<file path="src/rtl/shader_raster_pkg.sv">
package shader_raster_pkg;

  typedef enum logic {
    TIME_BOUNCE = 1'b0,
    TIME_WRAP   = 1'b1
  } time_mode_e;

  localparam int unsigned VGA_WIDTH  = 640;
  localparam int unsigned VGA_HEIGHT = 480;
  localparam int unsigned VGA_HFRONT = 16;
  localparam int unsigned VGA_HSYNC  = 96;
  localparam int unsigned VGA_HBACK  = 48;
  localparam int unsigned VGA_VFRONT = 10;
  localparam int unsigned VGA_VSYNC  = 2;
  localparam int unsigned VGA_VBACK  = 33;

  typedef struct packed {
    logic [31:0] value;
    logic        down;
  } time_next_t;

  // Values are zero-extended into 32 bits, so the 33-bit sum covers any TIME_W <= 31.
  function automatic time_next_t time_next(input logic [31:0] cur,
                                           input logic        down,
                                           input time_mode_e  mode,
                                           input logic [2:0]  step,
                                           input logic [31:0] tmax);
    time_next_t r;
    logic [32:0] sum;
    r.value = cur;
    r.down  = down;
    sum     = {1'b0, cur} + {30'd0, step};
    if (mode == TIME_WRAP) begin
      r.value = sum[31:0] & tmax;
      r.down  = 1'b0;
    end else if (step != '0) begin
      if (!down) begin
        if (sum >= {1'b0, tmax}) begin
          r.value = tmax;
          r.down  = 1'b1;
        end else begin
          r.value = sum[31:0];
        end
      end else begin
        if ({29'd0, step} >= cur) begin
          r.value = '0;
          r.down  = 1'b0;
        end else begin
          r.value = cur - {29'd0, step};
        end
      end
    end
    return r;
  endfunction

endpackage

</file>
<file path="src/rtl/shader_raster_axis.sv">
module raster_axis #(
  parameter int unsigned TOTAL      = 800,
  parameter int unsigned RESOLUTION = 640,
  parameter int unsigned FRONT      = 16,
  parameter int unsigned SYNC       = 96,
  parameter int unsigned RESET_VAL  = 0,
  parameter logic        SYNC_POL   = 1'b0
) (
  input  logic                      clk_i,
  input  logic                      rst_ni,
  input  logic                      enable_i,
  output logic [$clog2(TOTAL)-1:0]  cnt_o,
  output logic                      sync_o,
  output logic                      blank_o,
  output logic                      last_o
);

  localparam int unsigned W = $clog2(TOTAL);
  localparam logic [W-1:0] LAST    = W'(TOTAL - 1);
  localparam logic [W-1:0] RES     = W'(RESOLUTION);
  localparam logic [W-1:0] SYNC_LO = W'(RESOLUTION + FRONT);
  localparam logic [W-1:0] SYNC_HI = W'(RESOLUTION + FRONT + SYNC - 1);
  localparam logic [W-1:0] RST     = W'(RESET_VAL);

  logic [W-1:0] cnt_q;

  always_ff @(posedge clk_i) begin
    if (!rst_ni) begin
      cnt_q <= RST;
    end else if (enable_i) begin
      cnt_q <= (cnt_q == LAST) ? '0 : cnt_q + 1'b1;
    end
  end

  always_comb begin
    cnt_o   = cnt_q;
    sync_o  = (cnt_q >= SYNC_LO && cnt_q <= SYNC_HI) ? SYNC_POL : ~SYNC_POL;
    blank_o = (cnt_q >= RES);
    last_o  = (cnt_q == LAST);
  end

endmodule

</file>
<file path="src/rtl/shader_raster.sv">
module shader_raster
  import shader_raster_pkg::*;
#(
  parameter int unsigned WIDTH     = VGA_WIDTH,
  parameter int unsigned HEIGHT    = VGA_HEIGHT,
  parameter int unsigned HFRONT    = VGA_HFRONT,
  parameter int unsigned HSYNC     = VGA_HSYNC,
  parameter int unsigned HBACK     = VGA_HBACK,
  parameter int unsigned VFRONT    = VGA_VFRONT,
  parameter int unsigned VSYNC     = VGA_VSYNC,
  parameter int unsigned VBACK     = VGA_VBACK,
  parameter logic        SYNC_POL  = 1'b0,
  parameter int unsigned NUM_INSTR = 10,
  parameter int unsigned CELL_H    = 10,
  parameter int unsigned TIME_W    = 9
) (
  input  logic                                 clk_i,
  input  logic                                 rst_ni,
  input  logic                                 time_run_i,
  input  logic                                 time_mode_i,
  input  logic [2:0]                           time_step_i,
  output logic                                 hsync_o,
  output logic                                 vsync_o,
  output logic                                 blank_o,
  output logic                                 next_line_o,
  output logic                                 next_frame_o,
  output logic                                 execute_o,
  output logic                                 shift_o,
  output logic [$clog2(NUM_INSTR)-1:0]         x_subpos_o,
  output logic [$clog2(WIDTH/NUM_INSTR)-1:0]   x_pos_o,
  output logic [$clog2(HEIGHT/CELL_H)-1:0]     y_pos_o,
  output logic                                 capture_o,
  output logic [TIME_W-1:0]                    time_o
);

  localparam int unsigned HTOTAL = WIDTH + HFRONT + HSYNC + HBACK;
  localparam int unsigned VTOTAL = HEIGHT + VFRONT + VSYNC + VBACK;
  localparam int unsigned H_W    = $clog2(HTOTAL);
  localparam int unsigned V_W    = $clog2(VTOTAL);
  localparam int unsigned XS_W   = $clog2(NUM_INSTR);
  localparam int unsigned XP_W   = $clog2(WIDTH / NUM_INSTR);
  localparam int unsigned YP_W   = $clog2(HEIGHT / CELL_H);
  localparam int unsigned YS_W   = (CELL_H > 1) ? $clog2(CELL_H) : 1;

  localparam logic [H_W-1:0]  H_AHEAD    = H_W'(HTOTAL - NUM_INSTR);
  localparam logic [H_W-1:0]  H_XCLR     = H_W'(HTOTAL - NUM_INSTR - 1);
  localparam logic [H_W-1:0]  H_EXEC_END = H_W'(WIDTH - NUM_INSTR);
  localparam logic [H_W-1:0]  H_YSTEP    = H_W'(WIDTH - NUM_INSTR - 1);
  localparam logic [V_W-1:0]  V_RES      = V_W'(HEIGHT);
  localparam logic [V_W-1:0]  V_YLAST    = V_W'(HEIGHT - 1);
  localparam logic [XS_W-1:0] XS_LAST    = XS_W'(NUM_INSTR - 1);
  localparam logic [YS_W-1:0] YS_LAST    = YS_W'(CELL_H - 1);
  localparam logic [31:0]     TMAX       = 32'((64'd1 << TIME_W) - 64'd1);

  if (WIDTH % NUM_INSTR != 0) begin : g_chk_width
    $error("WIDTH must be a multiple of NUM_INSTR");
  end
  if (HEIGHT % CELL_H != 0) begin : g_chk_height
    $error("HEIGHT must be a multiple of CELL_H");
  end
  if (NUM_INSTR > HBACK + HSYNC + HFRONT) begin : g_chk_instr
    $error("NUM_INSTR must fit inside horizontal blanking");
  end
  if (NUM_INSTR < 2 || TIME_W < 1 || TIME_W > 31) begin : g_chk_range
    $error("NUM_INSTR must be >= 2 and TIME_W within 1..31");
  end

  logic [H_W-1:0]  h_cnt;
  logic [V_W-1:0]  v_cnt;
  logic            h_blank, v_blank, h_last, v_last;
  logic [V_W-1:0]  exec_line;
  logic            h_ahead, exec_active, y_step;
  logic [XS_W-1:0] x_sub_q;
  logic [XP_W-1:0] x_pos_q;
  logic [YS_W-1:0] y_sub_q;
  logic [YP_W-1:0] y_pos_q;
  logic            cap_q;
  logic [TIME_W-1:0] time_q;
  logic            down_q;
  time_next_t      tn;
  logic            time_next_unused;

  raster_axis #(
    .TOTAL      (HTOTAL),
    .RESOLUTION (WIDTH),
    .FRONT      (HFRONT),
    .SYNC       (HSYNC),
    .RESET_VAL  (HTOTAL - NUM_INSTR),
    .SYNC_POL   (SYNC_POL)
  ) u_h_axis (
    .clk_i    (clk_i),
    .rst_ni   (rst_ni),
    .enable_i (1'b1),
    .cnt_o    (h_cnt),
    .sync_o   (hsync_o),
    .blank_o  (h_blank),
    .last_o   (h_last)
  );

  raster_axis #(
    .TOTAL      (VTOTAL),
    .RESOLUTION (HEIGHT),
    .FRONT      (VFRONT),
    .SYNC       (VSYNC),
    .RESET_VAL  (VTOTAL - 1),
    .SYNC_POL   (SYNC_POL)
  ) u_v_axis (
    .clk_i    (clk_i),
    .rst_ni   (rst_ni),
    .enable_i (h_last),
    .cnt_o    (v_cnt),
    .sync_o   (vsync_o),
    .blank_o  (v_blank),
    .last_o   (v_last)
  );

  // The last NUM_INSTR cycles of a line already execute the first cell of the following line.
  always_comb begin
    h_ahead      = (h_cnt >= H_AHEAD);
    exec_line    = v_cnt;
    if (h_ahead) begin
      exec_line = v_last ? '0 : v_cnt + 1'b1;
    end
    exec_active  = (exec_line < V_RES);
    execute_o    = exec_active && (h_ahead || (h_cnt < H_EXEC_END));
    shift_o      = execute_o || (x_sub_q != '0);
    y_step       = exec_active && (h_cnt == H_YSTEP);
    blank_o      = h_blank | v_blank;
    next_line_o  = h_last;
    next_frame_o = h_last & v_last;
    x_subpos_o   = x_sub_q;
    x_pos_o      = x_pos_q;
    y_pos_o      = y_pos_q;
    capture_o    = cap_q;
    time_o       = time_q;
  end

  always_ff @(posedge clk_i) begin
    if (!rst_ni) begin
      x_sub_q <= '0;
      x_pos_q <= '0;
      cap_q   <= 1'b0;
    end else begin
      cap_q <= (x_sub_q == XS_LAST);
      if (shift_o) begin
        x_sub_q <= (x_sub_q == XS_LAST) ? '0 : x_sub_q + 1'b1;
      end
      if (h_cnt == H_XCLR) begin
        x_pos_q <= '0;
      end else if (shift_o && (x_sub_q == XS_LAST)) begin
        x_pos_q <= x_pos_q + 1'b1;
      end
    end
  end

  always_ff @(posedge clk_i) begin
    if (!rst_ni) begin
      y_sub_q <= '0;
      y_pos_q <= '0;
    end else if (y_step) begin
      if (exec_line == V_YLAST) begin
        y_sub_q <= '0;
        y_pos_q <= '0;
      end else if (y_sub_q == YS_LAST) begin
        y_sub_q <= '0;
        y_pos_q <= y_pos_q + 1'b1;
      end else begin
        y_sub_q <= y_sub_q + 1'b1;
      end
    end
  end

  always_comb begin
    tn = time_next(32'(time_q), down_q, time_mode_e'(time_mode_i), time_step_i, TMAX);
    time_next_unused = ^tn.value[31:TIME_W];
  end

  always_ff @(posedge clk_i) begin
    if (!rst_ni) begin
      time_q <= '0;
      down_q <= 1'b0;
    end else if (next_frame_o && time_run_i) begin
      time_q <= tn.value[TIME_W-1:0];
      down_q <= tn.down;
    end
  end

endmodule

</file>
<file path="config.mk">
export PLATFORM = asap7
export DESIGN_NAME = shader_raster
export DESIGN_NICKNAME = d
export VERILOG_FILES = /design/src/rtl/shader_raster_pkg.sv /design/src/rtl/shader_raster_axis.sv /design/src/rtl/shader_raster.sv
export SDC_FILE = /design/constraint.sdc
export NUM_CORES = 1
export LEC_CHECK = 0
export BUFFER_PORTS_ARGS = -buffer_cell BUFx2_ASAP7_75t_R
export CAP_MARGIN = 20
export CORE_AREA = 1 1 14.5 14.7
export CORNER = BC
export CTS_BUF_LIST = BUFx16f_ASAP7_75t_R
export DETAILED_ROUTE_END_ITERATION = 8
export DIE_AREA = 0 0 15.5 15.7
export SETUP_SLACK_MARGIN = 30.0
export SLEW_MARGIN = 30
export SYNTH_ARGS = -nofsm -noshare
export SYNTH_HDL_FRONTEND = slang
export SYNTH_SLANG_ARGS = --single-unit
export TNS_END_PERCENT = 20
</file>
<file path="constraint.sdc">
# times in ps, capacitances in fF
create_clock -name clk_i -period 545 [get_ports clk_i]
set_input_delay 27.25 -clock clk_i [delete_from_list [all_inputs] [get_ports clk_i]]
set_output_delay 27.25 -clock clk_i [all_outputs]
set_load 5 [all_outputs]
</file>
# Word level (Yosys, flattened, before mapping)
# Cells that the tools add are included.
dict set report word_totals {
  reg_bits 51
  inputBits 7
  word_cells 72
}
dict set report op_classes {
  n_addsub 8
  magnitude_cmp 11
  n_eq_ne 7
  muxes 17
  bitwise_logic 3
  n_reduce_logical 16
}
# cell count
set ops {}
lappend ops {{$mux 10} 6}
lappend ops {{$eq 10x10->1 const B} 4}
lappend ops {{$ge 10x10->1 const B} 3}
lappend ops {{$ge 10x9->1 const B} 3}
lappend ops {{$add 10x1->10 const B} 2}
lappend ops {{$mux 9} 2}
lappend ops {{$add 6x1->6 const B} 2}
lappend ops {{$mux 4} 3}
lappend ops {{$mux 6} 2}
lappend ops {{$add 9x3->10} 1}
lappend ops {{$eq 10x9->1 const B} 1}
lappend ops {{$le 10x10->1 const B} 1}
lappend ops {{$le 10x9->1 const B} 1}
lappend ops {{$lt 10x10->1 const B} 1}
lappend ops {{$lt 10x9->1 const B} 1}
lappend ops {{$ge 3x9->1} 1}
lappend ops {{$sub 9x3->9} 1}
lappend ops {{$add 4x1->4 const B} 2}
lappend ops {{$eq 4x4->1 const B} 2}
lappend ops {{$logic_and 1x1->1} 6}
lappend ops {{$mux 1} 4}
lappend ops {{$reduce_and 2->1} 2}
lappend ops {{$reduce_bool 2->1} 2}
lappend ops {{$reduce_bool 4->1} 1}
lappend ops {{6 further kinds} 8}

# Logic depth before layout (Yosys ltp)
dict set report logic_depth {
  ltp_word 7
  mapped_depth 10
  depth_no_buf 10
}

# Cells and area by module
# Synthesis repeated with hierarchy kept, for this count alone.
dict set report hier_totals {
  hier_cells 430
  area_unflattened_um2 51.613
}
# mod n_inst cells_each area_each_um2 seq_area_each_um2
set by_module_without_submodules {}
lappend by_module_without_submodules {shader_raster 1 300 35.692 9.040}
lappend by_module_without_submodules {{raster_axis at u_h_axis} 1 66 7.990 2.916}
lappend by_module_without_submodules {{raster_axis at u_v_axis} 1 64 7.932 2.916}

# Worst setup path after synthesis
# Ideal clock, no wire load.
dict set report synth_path {
  kind {register to register}
  start {register time_q[0] (netlist: time_o[0])}
  end {register time_q[6] (netlist: time_o[6])}
  t_arrival_ps 267.3
  required_ps 529.9
  setup_slack_ps 262.6
  path_stages_with_launch 11
  path_buffers 0
  cell_sequence {DFFHQNx1 INVx1 AND2x2 FAx1 XOR2x2 XNOR2x2 OR2x2 AO221x1 AOI21x1 OA211x2 OA21x2}
}
dict set report synth_via {
  elab_chain_cells 6
  elab_cells_between_ends 9
  classes_between {2 x add/sub; 2 x order compare; 5 x mux}
}
# element line
set synth_lines {}
lappend synth_lines {{start, declared} shader_raster.sv:78} ;# logic [TIME_W-1:0] time_q;
lappend synth_lines {{start signal, assigned} shader_raster.sv:183} ;# time_q <= tn.value[TIME_W-1:0];
lappend synth_lines {{$add 9x3->10} shader_raster_pkg.sv:32} ;# sum = {1'b0, cur} + {30'd0, step};
lappend synth_lines {{$ge 10x9->1} shader_raster_pkg.sv:38} ;# if (sum >= {1'b0, tmax}) begin
lappend synth_lines {{$mux 9} shader_raster_pkg.sv:38}
lappend synth_lines {{$mux 10} shader_raster_pkg.sv:37} ;# if (!down) begin
lappend synth_lines {{$mux 10} shader_raster_pkg.sv:36} ;# end else if (step != '0) begin
lappend synth_lines {{$mux 10 (*)} shader_raster_pkg.sv:33} ;# if (mode == TIME_WRAP) begin
# Every way passes the cells marked *; elsewhere a longest branch is shown, timed or not. The select of a mux whose other input is x is not followed.
# A chain may end at the register's enable or synchronous reset.

# Worst setup path in the final report
dict set report layout_path {
  start {register u_v_axis.cnt_q[0] (netlist: u_v_axis.cnt_o[0])}
  end {output shift_o}
}
dict set report layout_via {
  elab_chain_cells 6
  elab_cells_between_ends 7
  classes_between {1 x add/sub; 1 x order compare; 1 x eq/ne; 2 x mux; 2 x reduce/logical}
}
# element line
set layout_lines {}
lappend layout_lines {{start, declared} shader_raster_axis.sv:25} ;# logic [W-1:0] cnt_q;
lappend layout_lines {{start signal, assigned} shader_raster_axis.sv:31} ;# cnt_q <= (cnt_q == LAST) ? '0 : cnt_q + 1'b1;
lappend layout_lines {{$add 10x1->10 / $eq 10x10->1 (equally long branches)} {shader_raster.sv:122, shader_raster_axis.sv:39}}
lappend layout_lines {{$mux 10} shader_raster.sv:122} ;# exec_line = v_last ? '0 : v_cnt + 1'b1;
lappend layout_lines {{$mux 10 (*)} shader_raster.sv:121} ;# if (h_ahead) begin
lappend layout_lines {{$lt 10x9->1 (*)} shader_raster.sv:124} ;# exec_active = (exec_line < V_RES);
lappend layout_lines {{$logic_and 1x1->1 (*)} shader_raster.sv:125} ;# execute_o = exec_active && (h_ahead || (h_cnt < H_EXEC_END));
lappend layout_lines {{$logic_or 1x1->1 (*)} shader_raster.sv:126} ;# shift_o = execute_o || (x_sub_q != '0);
lappend layout_lines {{end, declared} shader_raster.sv:28} ;# output logic shift_o,
# Every way passes the cells marked *; elsewhere a longest branch is shown, timed or not.

==> metrics <==
endpoint type of the worst setup path=primary output; sequential area share after synthesis=27.9%; Synth Register Bits=51; Synth warnings=1; # setup viols final=0; I/O Pins=40; vias in the first global route=3772; Max FO, Critical Path=10; pre-CTS setup slack=258 ps; compound-gate portion of the synthesized area=24.3%; share of cells above drive strength 1=33.6%; diode count=0; Final HPWL DP=788 um; aggregate global-route resource usage=5.29%; Worst-Skew Late Latency=33 ps; 1st-pass router iterations=2; total leakage power=38.9 nW; largest net degree at the start of global routing=45; Pwr Density=7460 mW/mm^2; Die Wd=15.5 um; Tmin final=315 ps; cts hold-fix bufs=0; Endpoint, Worst Hold=time_o[0]; CTS tree=done; Adder-Cell Fraction of Synth Area=1.15%; clk root buf=BUFx16f; Final Hold Viols=0; Area Overhead vs Synth=10.2%; first-pass GRT wire length=1.72 mm; row count=50; Fin Setup TNS=0 ps; post-cts gate resize count=0; Post-CTS Setup Bufs=0; routed wire length=1.07 mm; Peak VDD IR=2190 uV; Post-Route Skew=2.73 ps; Tcrit/Tclk final=57.7%; Num CTS Buffers=5; worst hold path startpoint=time_step_i[0]; Worst-path clk slew=11 ps; detailed-route DRC error count=0; post-route ant nets=0; WL per Instance=1.86 um; starting density of the core=29.4%; Final Max Tran Viols=0; synth unique cells=41; vias per cell=6.92; net count after synthesis=461; Die Area=243 sq um; Slew HR=57.6%; status=finished clean; r2r setup slk=257 ps; highest clock rate=3180 MHz; grt total ovfl=0; M2 wire length=457 um; worst-margin pin slew=136 ps; unrepaired setup endpoints after global routing=false; syn_area_per_cell=0.118 sq um; port bufs=39; deepest clock path buffer count=2; top_reg_cell synth=DFFHQNx1; CORE AREA=182 sq um; DR vias=3963; Final Power=0.439 mW; Worst Reg-to-Reg Cells=8; M4 routed WL=83 um; gpl congestion=0.528; Simple-Gate Fraction of Synth Area=32.8%; Worst R2R Start=u_h_axis.cnt_o[8]; M3 WL=507 um; Worst Path Arrival=287 ps; Die Height=15.7 um; Req. time, crit path=518 ps; Min-Delay Path Depth=4; H-tree depth=2; largest family of logic cells by synthesized area=simple AND/OR/NAND/NOR gates; XOR/XNOR share of the synthesized area=5.11%; CP Class=flop to primary output; Worst R2R End=time_o[6]; Mapped Area=53.4 sq um; fin nets=482; Worst Slack Setup Final=230 ps; worst hold path class=input pin to flop; DR iter-0 viols=86; max-cap viol count=0; FFs w/ async S/R, synth=0%; Worst setup SP type=flop; Syn Inst Count=451; CTS sink count=51
[critical path, stage by stage, from the launching register on]
cell	delay (ps)
DFFHQNx1	57
OR5x1	55
OR5x1	37
INVx1	8
AO211x2	33
AOI221x1	17
AO21x2	25
BUFx2	20
[logic make-up after synthesis]
logic type	count (synthesis)
AND/OR/NAND/NOR	189
AO/OA/AOI/OAI	110
buffers and inverters	81
flip-flops	51
XOR/XNOR	17
adder cells (fa/ha/maj)	3
[cells in the final DEF, fill, tap and decap left out, types with 8 or more instances in the layout]
cell type,Yosys,layout
OA211x2,8,8
OR4x1,15,15
INVx1,55,55
AND3x1,30,30
AO221x1,8,8
NAND2x1,21,21
OAI21x1,16,16
AND2x2,33,33
AOI21x1,12,12
AND4x1,10,10
DFFHQNx1,51,51
BUFx2,19,39
OR3x1,37,37
NOR2x1,17,17
OA21x2,31,31
OR2x2,14,14
AO21x1,14,14
XNOR2x2,12,12
[worst max path at each step]
stage                       from   endpoint  slack (ps)  depth (start not counted)
2_1_floorplan          time_o[0]  time_o[6]         263                         10
3_3_place_gp   u_h_axis.cnt_o[8]  time_o[6]         261                          8
3_5_place_dp   u_h_axis.cnt_o[8]  time_o[6]         258                          8
4_1_cts        u_v_axis.cnt_o[0]    shift_o         230                          7
5_1_grt        u_v_axis.cnt_o[0]    shift_o         220                          7
6_report       u_v_axis.cnt_o[0]    shift_o         230                          7
[layout make-up]
cell class,instances,area (sq um)
clock buffers,5,1.60
clock inverters,3,0.292
fillers,863,123
inverters,56,2.48
multi-input cells,319,33.8
flip-flops and latches,51,14.9
well taps,100,2.92
repair buffers,39,2.84
[registers in the layout, summed over array words and instances, names as in the netlist]
register        cells
y_pos_o             6
u_v_axis.cnt_o     10
x_subpos_o          4
capture_o           1
down_q              1
y_sub_q             4
x_pos_o             6
time_o              9
u_h_axis.cnt_o     10
[Yosys cell counts (all sizes together), types with 16 or more instances]
cell | count | share of area [%]
OAI21 | 16 | 3.5
AND2 | 33 | 5.4
OR3 | 38 | 6.3
BUF | 25 | 4.2
INV | 56 | 4.6
NAND2 | 21 | 3.4
OA21 | 31 | 5.9
DFFHQN | 51 | 28
NOR2 | 17 | 2.8
AND3 | 30 | 4.9
[per-stage QoR]
| stage | hold slack (ps) | util (%) | area, sq um | instances |
|---|---|---|---|---|
| after floorplan | 41.6 | - | 53.4 | 451 |
| after global placement | 47.7 | 31.4 | 56.9 | 565 |
| after detailed placement | 49.2 | 31.4 | 56.9 | 565 |
| after CTS | 25.8 | 32.4 | 58.8 | 573 |
| after global routing | 26.9 | 32.4 | 58.8 | 573 |
| final | 27.3 | 32.4 | 58.8 | 573 |
[report_power, final]
| group | leakage (nW) | switching [mW] | internal (mW) |
|---|---|---|---|
| Clock | 1.86 | 0.0623 | 0.0878 |
| Combinational | 29.1 | 0.0653 | 0.0518 |
| Sequential | 7.97 | 0.0137 | 0.158 |
| Total | 38.9 | 0.141 | 0.297 |
[metal layers]
layer / part of all wire, % / global-route usage (%) / vias to the layer above
M5: 1.6 / 1.32 / 0
M1: - / - / 1609
M3: 48 / 10.3 / 190
M4: 7.8 / 1.80 / 19
M2: 43 / 12.2 / 2145
M6: 0 / 0 / 0
M7: 0 / 0 / -
No activity file was read; power rests on OpenSTA's default activity.
